File: src/rtl/encdec_pkg.sv
// rtl/encdec_pkg.sv - shared constants and types for the 16-line encoder/decoder pair
package encdec_pkg;
  localparam int N_LINES = 16;
  localparam int IDX_W   = 4;

  typedef logic [IDX_W-1:0]   idx_t;
  typedef logic [N_LINES-1:0] line_vec_t;
endpackage

File: src/rtl/find_first_16.sv
// rtl/find_first_16.sv - first set bit of a 16-bit vector, scanning upward from start with wrap
module find_first_16
  import encdec_pkg::*;
(
  input  line_vec_t vec,
  input  idx_t      start,
  output idx_t      idx,
  output logic      found
);

  logic [2*N_LINES-1:0] dbl;
  line_vec_t            rot;
  idx_t                 low;

  always_comb begin
    // rot[i] = vec[(i + start) mod 16], so the lowest set bit of rot is the first hit at or after start
    dbl   = {vec, vec} >> start;
    rot   = dbl[N_LINES-1:0];
    low   = '0;
    found = 1'b0;
    for (int i = N_LINES - 1; i >= 0; i--) begin
      if (rot[i]) begin
        low   = idx_t'(i);
        found = 1'b1;
      end
    end
    idx = low + start;
  end

endmodule

File: src/rtl/request_encoder_16to4.sv
// rtl/request_encoder_16to4.sv - latches 16 request lines and issues them as 4-bit indices over valid/ready
module request_encoder_16to4
  import encdec_pkg::*;
#(
  parameter int ROUND_ROBIN = 0
)
(
  input  logic      clk,
  input  logic      rst_n,
  input  logic      enable,
  input  line_vec_t req,
  output idx_t      y,
  output logic      valid,
  input  logic      ready,
  output line_vec_t pending,
  output logic      overflow
);

  line_vec_t req_en;
  line_vec_t take_mask;
  idx_t      last_idx;
  idx_t      start;
  idx_t      pick;
  logic      found;
  logic      take;

  assign req_en = req & {N_LINES{enable}};
  assign take   = !valid || ready;
  assign start  = (ROUND_ROBIN != 0) ? idx_t'(last_idx + 4'd1) : '0;

  find_first_16 u_find_first (
    .vec   (pending),
    .start (start),
    .idx   (pick),
    .found (found)
  );

  always_comb begin
    take_mask = '0;
    if (take && found) begin
      take_mask[pick] = 1'b1;
    end
  end

  always_ff @(posedge clk) begin
    if (!rst_n) begin
      pending  <= '0;
      y        <= '0;
      valid    <= 1'b0;
      overflow <= 1'b0;
      last_idx <= idx_t'(N_LINES - 1);
    end else begin
      pending  <= (pending & ~take_mask) | req_en;
      // a re-request of the bit being retired this cycle is not a collision
      overflow <= |(req_en & pending & ~take_mask);
      if (take) begin
        if (found) begin
          y        <= pick;
          valid    <= 1'b1;
          last_idx <= pick;
        end else begin
          y     <= '0;
          valid <= 1'b0;
        end
      end
    end
  end

endmodule

File: config.mk
export PLATFORM = asap7
export DESIGN_NAME = request_encoder_16to4
export DESIGN_NICKNAME = d
export VERILOG_FILES = /design/src/rtl/encdec_pkg.sv /design/src/rtl/find_first_16.sv /design/src/rtl/request_encoder_16to4.sv
export SDC_FILE = /design/constraint.sdc
export NUM_CORES = 1
export LEC_CHECK = 0
export ABC_AREA = 1
export BUFFER_PORTS_ARGS = -buffer_cell BUFx4_ASAP7_75t_R
export CAP_MARGIN = 20
export CORE_ASPECT_RATIO = 0.9
export CORE_MARGIN = 1.2
export CORE_UTILIZATION = 40
export CORNER = BC
export CTS_CLUSTER_DIAMETER = 15
export DETAILED_ROUTE_END_ITERATION = 10
export PLACE_DENSITY_LB_ADDON = 0.2
export SYNTH_ARGS = -nofsm -noshare
export SYNTH_HDL_FRONTEND = slang
export SYNTH_SLANG_ARGS = --single-unit
export TNS_END_PERCENT = 20
File: constraint.sdc
# times in ps, capacitances in fF
create_clock -name clk -period 330 [get_ports clk]
set_input_delay 0 -clock clk [delete_from_list [all_inputs] [get_ports clk]]
set_output_delay 0 -clock clk [all_outputs]
set_load 1 [all_outputs]
# Yosys cells after proc, flatten, opt, wreduce, memory -nomap -nowiden
# Index checks and enable logic that the tools add are counted.
[word_totals] ff_bits=22 latchBits=0 ramBits=0 rom_bits=0 inputBits=20 out_inout_bits=22 wordCells=54 mem_count=0
[classes] addsub=0 n_mul=0 div=0 n_lt_le_gt_ge=2 n_eq_ne=0 shift=0 mux=37 n_bitwise=6 reduce_logical=5
[op_table] op="4-bit two-way mux" count=17
[op_table] op="16-bit AND" count=4
[op_table] op="1-bit two-way mux" count=18
[op_table] op="16-bit two-way mux" count=1
[op_table] op="16-bit NOT" count=1
[op_table] op="16-bit bitwise OR" count=1
[op_table] op="16-bit OR reduction" count=1
[op_table] op="4-bit by 5-bit less-than comparator with 1-bit output (second input constant)" count=1
[op_table] op="1-bit demux with 4-bit select" count=1
[op_table] op="4-bit by 1-bit >= comparator with 1-bit output (second input constant)" count=1
[op_table] op="1-bit logical AND" count=2
[op_table] op="1-bit zero test" count=1
[op_table] op="1-bit logical OR" count=1

# Depth between registers and ports, before layout
# Gate-level depths: netlist (run 1).
[depth] word_depth=24 ltp_mapped=15 mapped_depth_nobuf=15

# By module
# From an unflattened synthesis (run 1), not the netlist that was laid out.
[unflattened] hier_cells=419 hier_area_um2=45.737
[by_module_without_submodules] module="find_first_16" instances=1 cells_per_inst=231 area_per_inst_um2=24.188 seq_area_each_um2=0.000
[by_module_without_submodules] module="request_encoder_16to4" instances=1 cells_per_inst=188 area_per_inst_um2=21.549 seq_area_each_um2=6.415

# Least setup slack after synthesis (run 1)
# No wires, ideal clock.
[synth_path] path_kind="reg-to-reg" start="register pending[13]" end="register overflow" setup_ps=13.8 t_arrival_ps=216.0 t_required_ps=316.2 setup_slack_ps=100.2 path_stages_with_launch=14 cell_sequence="DFFHQNx1 -> AND2x4 -> AO21x1 -> AO21x1 -> AO21x2 -> NAND2x2 -> INVx6 -> NAND3x2 -> OAI21x1 -> NOR2x1 -> NOR3x1 -> NAND2x1 -> NOR2x1 -> AOI21x1"
[synth_between] elab_chain_cells=22 word_cells_on_any_way=39
[synth_rtl] element="start, declared" line="request_encoder_16to4.sv:15" rtl="output line_vec_t pending,"
[synth_rtl] element="start signal, assigned" line="request_encoder_16to4.sv:53" rtl="pending <= (pending & ~take_mask) | req_en;"
[synth_rtl] element="4-bit two-way mux (14 in a row)" line="find_first_16.sv:22" rtl="if (rot[i]) begin"
[synth_rtl] element="4-bit by 5-bit less-than comparator with 1-bit output (not written as such) or 4-bit by 1-bit >= comparator with 1-bit output (tied branches)" line="request_encoder_16to4.sv:41" rtl="take_mask[pick] = 1'b1;"
[synth_rtl] element="1-bit logical AND (not written as such)" line="request_encoder_16to4.sv:41"
[synth_rtl] element="1-bit two-way mux (not written as such)" line="request_encoder_16to4.sv:41"
[synth_rtl] element="1-bit demux with 4-bit select" line="request_encoder_16to4.sv:41"
[synth_rtl] element="16-bit two-way mux" line="request_encoder_16to4.sv:40" rtl="if (take && found) begin"
[synth_rtl] element="16-bit NOT" line="request_encoder_16to4.sv:55" rtl="overflow <= |(req_en & pending & ~take_mask);"
[synth_rtl] element="16-bit AND *" line="request_encoder_16to4.sv:55"
[synth_rtl] element="16-bit OR reduction *" line="request_encoder_16to4.sv:55"
[synth_rtl] element="end signal, assigned" line="request_encoder_16to4.sv:55"
[synth_rtl] element="end, declared" line="request_encoder_16to4.sv:16" rtl="output logic overflow"
# Mark *: on every way between the ends. The rest lies on a longest branch, timed or not.
# A chain may end at the register's enable or synchronous reset.

# Final worst setup path (run 1)
# Ends and elaborated chain as after synthesis.

==> qor.csv, run 1 <==
stage,metric,value,unit
power_and_ir_drop,peakVddDrop,0.00226,V
global_routing,grt_util_all_layers,6.20,%
timing,fin_crit_sh,75.5,%
cells_and_area,drive_above_1_share,46.8,%
cells_and_area,area.growth.synth_to_final,33.6,%
routing,m4_length,33,um
worst_setup_path,ff2ff_setup_slack,81,ps
global_routing,grt_pass1_wl,744,um
yosys,syn_inst,188,
cts,clockBufferDepth,2,
die,core_area,52.1,um^2
run,cap_violations,0,
yosys,syn_area,21.8,um^2
yosys,yosys-top-cells-area,"DFFHQNx1, AOI21x1, AND2x2, NAND2x1, OAI21x1",
placed_design,portBuffers,41,
placed_design,place_area,27.0,um^2
timing,timing.slew.headroom,78.2,%
yosys,postSynth.asyncResetShare,0,%
cts,cts_buffers,3,
worst_setup_path,crit_arrival,277,ps
cts,path_clk_slew,30,ps
yosys,yosysTopAreaCellShare,29.5,%
min_path,hp-class,in2reg,
routing,drt-total-wl,462,um
power_and_ir_drop,p_leak,17.8,nW
die,die_w,10.2,um
cts,cts-root-buf,BUFx2,
timing,report.final.slew_viol_count,0,
die,start_util,41.7,%
yosys,synth_compound_area_share,31.0,%
yosys,synth_top_cell_by_area,DFFHQNx1,
power_and_ir_drop,p_int,0.184,mW
routing,drt_pass1_iterations,2,
yosys,synthSimpleGateAreaFrac,30.3,%
min_path,hp-start,rst_n,
timing,rsz0062_at_grt,false,
worst_setup_path,ff2ff_path_depth,13,
yosys,synthDistinctLibCells,25,
power_and_ir_drop,p_clk_share,16.7,%
routing,vias,1733,
yosys,synth_fp_nets,208,
die,io_pins,42,
cells_and_area,final_area,29.1,um^2
worst_setup_path,reg2reg_to,overflow,
yosys,synth_seq_cells,22,
timing,min_period,249,ps
timing,finalHoldViolCount,0,
cells_and_area,num-nets-final,273,
worst_setup_path,crit_type,reg2reg,
cells_and_area,diodes,0,
routing,drt_iter0_drc,6,
min_path,holdPathEnd,valid,
yosys,synth_xor_area_share,0,%
power_and_ir_drop,netSwitchingFraction,36.4,%
worst_setup_path,critPathCaptureType,register,
routing,wl_per_cell,1.53,um
routing,dr_wl_m3,220,um
power_and_ir_drop,seqPwrFrac,41.9,%
die,die_area,95.6,um^2
min_path,holdPathStages,3,
worst_setup_path,required,358,ps
cts,cts_sinks,22,
timing,worst_slew_pin_slew,69.8,ps
global_routing,overflow,0,
cts,clock_latency,37,ps
cells_and_area,utilization,55.7,%
routing,drtAntennaViolNets,0,
yosys,ys.flop_type,DFFHQNx1,
cts,htree_levels,1,
timing,finalSetupViolCount,0,
yosys,yosys_warnings,1,
timing,finalSetupTns,0,ps
routing,viasPerCell,5.74,
power_and_ir_drop,p_per_area,9980,nW/um^2
yosys,synthAdderAreaFrac,0,%
yosys,syn_area_per_cell,0.116,um^2
worst_setup_path,worstSetupStartpointType,register,
worst_setup_path,crit_path_max_fanout,5,
yosys,synth_comb_area_leader,compound AO/OA/AOI/OAI gates,
die,rows,25,
cts,cts_tree,built,
power_and_ir_drop,comb_power_share,41.4,%
outcome,status,finished clean,
placed_design,place.gp.congestion,0.530,
timing,fmax,4010,MHz
routing,drcViolationCount,0,
worst_setup_path,r2r-start,pending[13],
global_routing,grt_max_degree,18,
cells_and_area,fill_cells,288,
yosys,yosysSeqAreaShare,29.5,%
routing,m2_length,180,um
die,dieHeight,9.40,um
power_and_ir_drop,switchingPower,0.106,mW
global_routing,grt_pass1_vias,1697,
placed_design,dpl.hpwl,380,um
timing,skew,3.14,ps
-- area by class of cell --
cell class / count / area, um^2 / share of cell area [%]
multi-input combinational: 129 / 13.3 / 45.9
sequential: 22 / 6.42 / 22.1
timing repair buffer: 65 / 5.93 / 20.4
inverter: 32 / 1.62 / 5.57
tap: 50 / 1.46 / 5.02
clock buffer: 3 / 0.219 / 0.753
clock inverter: 1 / 0.0729 / 0.251
-- cell usage after synthesis, types with 2 or more instances --
master    count
AND3x1        7
INVx2         4
INVx1        25
AO21x1        9
NAND2x2       2
NOR3x1        2
BUFx2         4
AOI21x1      23
AND2x4        2
OA21x2       12
AND2x2       22
OAI21x1      13
DFFHQNx1     22
NOR2x1        9
NAND2x1      22
-- flip-flops by register name (all words and copies together) (netlist names) --
name	cells
pending	16
y	4
overflow	1
valid	1
-- placed cells by master, fill, tap and decap left out, drive strengths merged --
| cell | synthesis | routed |
|---|---|---|
| NAND2 | 24 | 24 |
| NOR2 | 10 | 10 |
| INV | 32 | 33 |
| AOI21 | 23 | 23 |
| OAI21 | 13 | 13 |
| AO21 | 10 | 10 |
| AND2 | 24 | 24 |
| AND3 | 7 | 7 |
| BUF | 5 | 68 |
| AOI221 | 1 | 1 |
| NOR3 | 2 | 2 |
| OA21 | 12 | 12 |
| AO32 | 1 | 1 |
| NAND3 | 1 | 1 |
| OA211 | 1 | 1 |
| DFFHQN | 22 | 22 |
-- how the worst max path moves through the flow --
stage	slack [ps]	depth (start not counted)	end	from
final	81	13	overflow	pending[13]
after global routing	71	13	overflow	pending[13]
after CTS	82	13	overflow	pending[13]
after detailed placement	86	13	overflow	pending[13]
after global placement	85	13	overflow	pending[13]
after floorplan	100	13	overflow	pending[13]
-- power by group through the flow --
stage                     combinational (mW)  clock [mW]  sequential (mW)
after floorplan                       0.0871           0            0.123
after global placement                 0.114           0            0.125
after detailed placement               0.114           0            0.125
after CTS                              0.121      0.0494            0.122
after global routing                   0.126      0.0516            0.122
final                                  0.120      0.0485            0.122
-- timing repair --
action                                 CTS  global route
endpoints found under the hold margin   20             0
setup buffers                            0             0
resized for setup                        0             0
hold buffers                            24             0
-- per-layer routing --
metal  global-route usage (%)  part of all wire [%]  vias up
M1                          -                     -      729
M2                       12.8                    39      900
M3                       12.5                    48       73
M4                       2.17                   7.1       31
M5                       2.62                   5.8        0
M6                          0                     0        0
M7                          0                     0        -
-- through the flow --
step | cells | setup WS, ps | power (mW) | hold WS [ps]
2_1_floorplan | 188 | 100 | 0.210 | 6.44
3_3_place_gp | 274 | 84.7 | 0.240 | 25.0
3_5_place_dp | 274 | 85.7 | 0.239 | 25.0
4_1_cts | 302 | 82.3 | 0.292 | 0.381
5_1_grt | 302 | 71.4 | 0.300 | 0.976
6_report | 302 | 80.9 | 0.290 | 1.46
-- kinds of logic (layout without fill, tap and decap cells) --
kind of cell | Yosys count | after routing
flip-flops | 22 | 22
AND/OR/NAND/NOR | 68 | 68
buffers and inverters | 37 | 101
AO/OA/AOI/OAI | 61 | 61
-- worst max-delay path, stage by stage (launching register included) --
cell,delay (ps)
DFFHQNx1,56
AND2x4,21
AO21x1,15
AO21x1,15
AO21x2,20
NAND2x2,16
INVx6,10
NAND3x2,16
OAI21x1,13
NOR2x1,12
NOR3x1,11
NAND2x1,13
NOR2x1,10
AOI21x1,9
No activity file was read; power rests on OpenSTA's default activity.
==> run 2: changes to the inputs <==
Settings changed: ABC_AREA 1 to 0.
Clock period 330 ps to 255 ps, I/O delays scaled along.
==> run 2 against run 1 <==
  * Area after synthesis is 5.8% lower
  * Critical endpoint unchanged
  * Global-route usage rose by 0.68 points
  * Sequential power increased by 27%
  * Fmax grew 7.1%
  * Critical path depth fell by 5
  * Final area shrank 3.4%
  * Worst setup slack got worse by 59 ps
  * Die area down 4.4%
  * Routed wire length is 11% higher
  * Sequential share of layout area increased by 0.77 points
  * Hold slack got worse by 1.3 ps
==> qor.csv, run 2 <==
stage,metric,value,unit,change
cts,postCtsSetupBuffers,0,,unchanged
yosys,synth_seq_cells,22,,unchanged
worst_setup_path,worst-path-buf-inv,0,,-1
placed_design,place.gp.congestion,0.539,,+1.6%
worst_setup_path,worstSetupStartpointType,register,,
power_and_ir_drop,p_clk_share,16.9,%,+0.2 points
yosys,synthAdderAreaFrac,0,%,unchanged
timing,min_period,233,ps,-16.5 ps
placed_design,portBuffers,41,,unchanged
timing,rsz0062_at_grt,false,,
global_routing,use_m3,13.9,%,+1.4 points
cells_and_area,final_cell_mix,"BUFx4, BUFx2, DFFHQNx1, INVx1, AND2x2",,
timing,finalHoldViolCount,0,,unchanged
global_routing,grt_max_degree,24,,+6
timing,fin_crit_sh,91.2,%,+16 points
cts,cts_buffers,3,,unchanged
routing,drcViolationCount,0,,unchanged
die,core_area,48.3,um^2,-7.4%
global_routing,globalRoutem2Util,15.5,%,+2.8 points
routing,drt_pass1_iterations,2,,unchanged
yosys,synth_fp_nets,192,,-7.7%
yosys,syn_area_per_cell,0.119,um^2,+2.9%
routing,drtAntennaViolNets,0,,unchanged
power_and_ir_drop,peakVddDrop,0.00265,V,+18%
timing,setup_slack,22.3,ps,-58.5 ps
cts,path_clk_slew,29,ps,about the same
worst_setup_path,critPathCaptureType,register,,
yosys,yosys-top-cells-count,"DFFHQNx1, INVx1, AND2x2",,
power_and_ir_drop,p_int,0.247,mW,+34%
yosys,synthDistinctLibCells,29,,+16%
routing,vias,1911,,+10%
timing,timing.slew.headroom,79.8,%,+1.6 points
global_routing,busiest_layer,M2,,
cts,clock_latency,37,ps,about the same
cts,cts_resized,0,,unchanged
cts,cts-root-buf,BUFx2,,
timing,fmax,4300,MHz,+7.1%
global_routing,grt_util_all_layers,6.88,%,+0.68 points
cts,cts_tree,built,,
cells_and_area,regArea,6.42,um^2,unchanged
cts,cts_sinks,22,,unchanged
yosys,synthSimpleGateAreaFrac,23.9,%,-6.4 points
cts,hold_buffers,27,,+13%
cts,clockBufferDepth,2,,unchanged
power_and_ir_drop,seqPwrFrac,41.7,%,-0.2 points
timing,skew,3.47,ps,+0.327 ps
cells_and_area,final_common_cell,BUFx4,,
yosys,postSynth.asyncResetShare,0,%,unchanged
routing,drt_iter0_drc,37,,+31
die,start_util,42.4,%,+0.69 points
power_and_ir_drop,p_leak,17.2,nW,-3.2%
power_and_ir_drop,p_per_area,13300,nW/um^2,+33%
cells_and_area,utilization,58.2,%,+2.4 points
yosys,ys.flop_type,DFFHQNx1,,
outcome,status,finished clean,,
cells_and_area,area.growth.synth_to_final,37.1,%,
worst_setup_path,crit_type,reg2reg,,
placed_design,place_inst,259,,-5.5%
die,dieHeight,9.19,um,-2.2%
min_path,hp-class,in2reg,,
power_and_ir_drop,netSwitchingFraction,33.8,%,-2.6 points
timing,worst_slew_pin_slew,64.7,ps,-5.16 ps
global_routing,grt_util_m4,2.05,%,-0.12 points
cells_and_area,multiInputGateArea,12.4,um^2,-7.3%
cells_and_area,reg_top3,"pending x16, y x4",,
yosys,yosys-top-cells-area,"DFFHQNx1, AND2x2, AOI21x1, AO21x1, OA21x2",,
cells_and_area,regMostFlops,pending,,
cells_and_area,fill_cells,270,,-6.3%
worst_setup_path,crit_arrival,271,ps,-6 ps
worst_setup_path,crit_family,simple AND/OR/NAND/NOR gates,,
yosys,yosysSeqAreaShare,31.3,%,+1.8 points
routing,drt-total-wl,512,um,+11%
cells_and_area,final_area,28.1,um^2,-3.4%
cells_and_area,diodes,0,,unchanged
worst_setup_path,cp_slowest_stage_delay,50,ps,-6 ps
cells_and_area,drive_above_1_share,50.8,%,+4.0 points
worst_setup_path,crit_top_cell,OR5x1,,
placed_design,dp_slack,23.0,ps,-62.7 ps
global_routing,grt_pass1_wl,818,um,+9.9%
global_routing,grt_pass1_vias,1797,,+5.9%
timing,finalSetupViolCount,0,,unchanged
worst_setup_path,crit_path_max_fanout,7,,+2
yosys,syn_inst,172,,-8.5%
yosys,synth_comb_area_leader,compound AO/OA/AOI/OAI gates,,
routing,wl_per_cell,1.77,um,+15%
global_routing,overflow,0,,unchanged
timing,holdWs,0.152,ps,-1.31 ps
routing,viasPerCell,6.59,,+15%
cells_and_area,fin_cells,290,,-4.0%
cells_and_area,num-nets-final,263,,-3.7%
placed_design,place_area,25.8,um^2,-4.4%
yosys,syn_area,20.5,um^2,-5.8%
power_and_ir_drop,comb_power_share,41.5,%,about the same
yosys,yosys_warnings,1,,unchanged
worst_setup_path,cp_slowest_cell,DFFHQNx1,,
yosys,synth_top_cell_by_area,DFFHQNx1,,
timing,report.final.slew_viol_count,0,,unchanged
power_and_ir_drop,report.power.total,0.372,mW,+28%
power_and_ir_drop,switchingPower,0.126,mW,+19%
die,rows,24,,-4.0%
worst_setup_path,crit_chain,NAND2x1 > OR5x1 > OA211x2 > AO21x2 > OR2x2 > AND4x1 > OR5x1 > OA21x2,,
yosys,yosysTopAreaCellShare,31.3,%,+1.8 points
die,io_pins,42,,unchanged
die,die_w,9.94,um,-2.3%
timing,finalSetupTns,0,ps,unchanged
cells_and_area,largest_reg_flops,16,,unchanged
run,cap_violations,0,,unchanged
yosys,synth_compound_area_share,36.4,%,+5.4 points
yosys,synth_xor_area_share,0,%,unchanged
cts,htree_levels,1,,unchanged
yosys,synth_most_common_cell,DFFHQNx1,,
worst_setup_path,required,293,ps,-65 ps
placed_design,dpl.hpwl,411,um,+8.0%
die,die_area,91.4,um^2,-4.4%
## run 2: path summary, 6_finish.rpt
kind	startpoint	to	slack, ps	depth (start not counted)
max	pending[0]	overflow	22	8
min	rst_n	pending[10]	0.2	3
max reg2reg	pending[0]	overflow	22	8
min reg2reg	y[3]	y[3]	50	2
## run 2: tightest hold or removal path, cell delays in order
cell and delay (ps):
BUFx2 10, BUFx4 22, AND2x2 17
## run 2: final cells by class
cell class / instances / share of cell area [%]
clock buffer: 3 / 0.779
sequential: 22 / 22.8
tap: 48 / 4.98
clock inverter: 1 / 0.260
inverter: 25 / 4.26
multi-input combinational: 120 / 44.0
timing repair buffer: 71 / 22.8
## run 2: routing by layer
metal	part of all wire, %	routed length (um)	vias up
M7	0	0	-
M6	0	0	0
M5	2.9	15	0
M4	9.4	48	30
M3	49	249	133
M2	39	198	998
M1	-	-	750
## run 2: power groups by stage
stage	sequential, mW	clock, mW	combinational (mW)
finish	0.155	0.0627	0.154
global placement	0.160	0	0.144
global route	0.156	0.0669	0.161
detailed placement	0.160	0	0.144
CTS	0.155	0.0631	0.154
floorplan	0.159	0	0.106
## run 2: kinds of logic after synthesis
| family | Yosys count |
|---|---|
| AO/OA/AOI/OAI | 68 |
| AND/OR/NAND/NOR | 52 |
| buffers and inverters | 30 |
| flip-flops | 22 |
==> run 3: changes to the inputs <==
Clock period 255 ps to 280 ps, I/O delays scaled along.
==> run 3 against run 2 <==
  * Die area stayed put
  * Clock-buffer cell count stayed put
  * Via count is 2.8% lower
  * Register-to-register slack better by 18 ps
  * Clock skew is 0.49 ps higher
  * Hold slack better by 1.7 ps
  * Final cell count is 2.4% lower
  * Critical endpoint unchanged
==> qor.csv, run 3 (synthesis gave the netlist of run 2 again) <==
stage,metric,value,unit,change
min_path,holdPathEnd,overflow,,
timing,min_period,240,ps,+7.42 ps
timing,fin_crit_sh,85.7,%,-5.5 points
cells_and_area,fin_cells,283,,-2.4%
cts,cts_sinks,22,,unchanged
cts,path_clk_slew,31,ps,about the same
worst_setup_path,crit_path_max_fanout,6,,-1
cells_and_area,final_area,27.5,um^2,-2.0%
worst_setup_path,cp_slowest_cell,DFFHQNx1,,
run,cap_violations,0,,unchanged
timing,timing.slew.headroom,79.5,%,-0.33 points
routing,viasPerCell,6.57,,-0.37%
worst_setup_path,r2r-start,pending[5],,
worst_setup_path,crit_family,simple AND/OR/NAND/NOR gates,,
cells_and_area,final_common_cell,BUFx4,,
power_and_ir_drop,peakVddDrop,0.00338,V,+27%
timing,fmax,4170,MHz,-3.1%
timing,finalHoldViolCount,0,,unchanged
cells_and_area,drive_above_1_share,49.4,%,-1.5 points
worst_setup_path,worst-path-buf-inv,0,,unchanged
die,die_area,91.4,um^2,unchanged
routing,drcViolationCount,0,,unchanged
min_path,hp-start,rst_n,,
cells_and_area,diodes,0,,unchanged
outcome,status,finished clean,,
worst_setup_path,ff2ff_setup_slack,40,ps,+18 ps
die,dieHeight,9.19,um,unchanged
timing,finalSetupViolCount,0,,unchanged
cells_and_area,largest_reg_flops,16,,unchanged
worst_setup_path,worstSetupStartpointType,register,,
placed_design,place_inst,256,,-1.2%
die,io_pins,42,,unchanged
die,core_area,48.3,um^2,unchanged
cts,cts_tree,built,,
worst_setup_path,required,321,ps,+28 ps
cts,clockBufferDepth,2,,unchanged
global_routing,overflow,0,,unchanged
global_routing,grt_pass1_vias,1845,,+2.7%
cells_and_area,fill_cells,268,,-0.74%
min_path,holdPathStages,3,,unchanged
global_routing,grt_max_degree,24,,unchanged
worst_setup_path,crit_chain,AND4x2 > AND4x1 > AND2x2 > AND2x2 > AO21x1 > OAI22x1 > OR5x1 > OA21x2,,
routing,drt-total-wl,521,um,+1.8%
worst_setup_path,cp_slowest_stage_delay,65,ps,+15 ps
cts,cts-root-buf,BUFx2,,
die,die_w,9.94,um,unchanged
routing,drtAntennaViolNets,0,,unchanged
worst_setup_path,reg2reg_to,overflow,,
worst_setup_path,crit_top_cell,AND2x2,,
placed_design,dpl.hpwl,423,um,+2.9%
placed_design,place.gp.congestion,0.534,,-0.89%
cells_and_area,area.growth.synth_to_final,34.4,%,
cts,cts_buffers,3,,unchanged
min_path,hp-class,in2reg,,
die,rows,24,,unchanged
timing,rsz0062_at_grt,false,,
routing,wl_per_cell,1.84,um,+4.3%
worst_setup_path,ff2ff_path_depth,8,,unchanged
global_routing,grt_pass1_wl,843,um,+3.1%
cells_and_area,num-nets-final,256,,-2.7%
timing,report.final.slew_viol_count,0,,unchanged
worst_setup_path,critPathCaptureType,register,,
timing,skew,3.96,ps,+0.494 ps
cells_and_area,multiInputGateArea,12.4,um^2,unchanged
cells_and_area,regArea,6.42,um^2,unchanged
power_and_ir_drop,p_per_area,12200,nW/um^2,-8.0%
die,start_util,42.4,%,unchanged
cells_and_area,final_cell_mix,"BUFx4, BUFx2, DFFHQNx1, INVx1, AND2x2",,
timing,finalSetupTns,0,ps,unchanged
cells_and_area,reg_top3,"pending x16, y x4",,
routing,drt_pass1_iterations,3,,+1
timing,worst_slew_pin_slew,65.8,ps,+1.07 ps
placed_design,place_area,25.6,um^2,-1.0%
cts,htree_levels,1,,unchanged
cells_and_area,regMostFlops,pending,,
cts,postCtsSetupBuffers,0,,unchanged
power_and_ir_drop,p_leak,16.7,nW,-3.0%
placed_design,portBuffers,41,,unchanged
routing,drt_iter0_drc,24,,-35%
worst_setup_path,crit_arrival,281,ps,+10 ps
cts,clock_latency,37,ps,about the same
routing,vias,1858,,-2.8%
cells_and_area,utilization,57.0,%,-1.1 points
global_routing,grt_util_all_layers,7.06,%,+0.18 points
worst_setup_path,crit_type,reg2reg,,
-- run 3: changes by cell type in the layout (fill, tap and decap cells not counted), sizes merged --
cell  delta
BUF      -7
-- run 3: worst max-delay path by stage --
stage	startpoint	endpoint	slack [ps]	cells after the start
floorplan	pending[5]	overflow	44	9
detailed placement	pending[5]	overflow	38	8
global route	pending[5]	overflow	36	8
CTS	pending[5]	overflow	41	8
finish	pending[5]	overflow	40	8
global placement	pending[5]	overflow	43	8
-- run 3: worst reg2reg max path, stage by stage (launching register included) --
cell and delay [ps]:
DFFHQNx1 65, AND4x2 34, AND4x1 30, AND2x2 20, AND2x2 18, AO21x1 20, OAI22x1 11, OR5x1 30
OA21x2 17
-- run 3: final cells by class --
cell class	count	share of cell area [%]
flip-flops and latches	22	23.3
clock buffers	3	0.794
inverters	25	4.34
well taps	48	5.08
multi-input cells	120	44.9
clock inverters	1	0.265
repair buffers	64	21.3
-- run 3: per-stage QoR --
stage	hold WS (ps)	setup WS [ps]	power, mW
6_report	1.88	39.9	0.336
5_1_grt	0.878	35.6	0.346
4_1_cts	0.577	41.3	0.337
3_5_place_dp	25.7	38.4	0.276
3_3_place_gp	25.2	42.8	0.275
2_1_floorplan	2.95	43.6	0.241
-- run 3: routing by layer --
metal | track usage (%) | vias up | wire length, um
M3 | 15.2 | 126 | 263
M4 | 2.36 | 31 | 58
M1 | - | 736 | -
M6 | 0 | 0 | 0
M7 | 0 | - | 0
M2 | 15.0 | 965 | 185
M5 | 1.23 | 0 | 13
-- run 3: power by group --
group          total (mW)  internal (mW)  switching [mW]  leakage, nW
registers           0.143          0.130          0.0126         3.54
logic               0.136         0.0750          0.0615         13.0
clock network      0.0565         0.0168          0.0397        0.179
total               0.336          0.222           0.114         16.7
-- run 3: repair_timing --
| item | 4_1_cts | 5_1_grt |
|---|---|---|
| hold buffers | 23 | 0 |
| endpoints found under the hold margin | 18 | 0 |
| gates resized for setup | 0 | 0 |
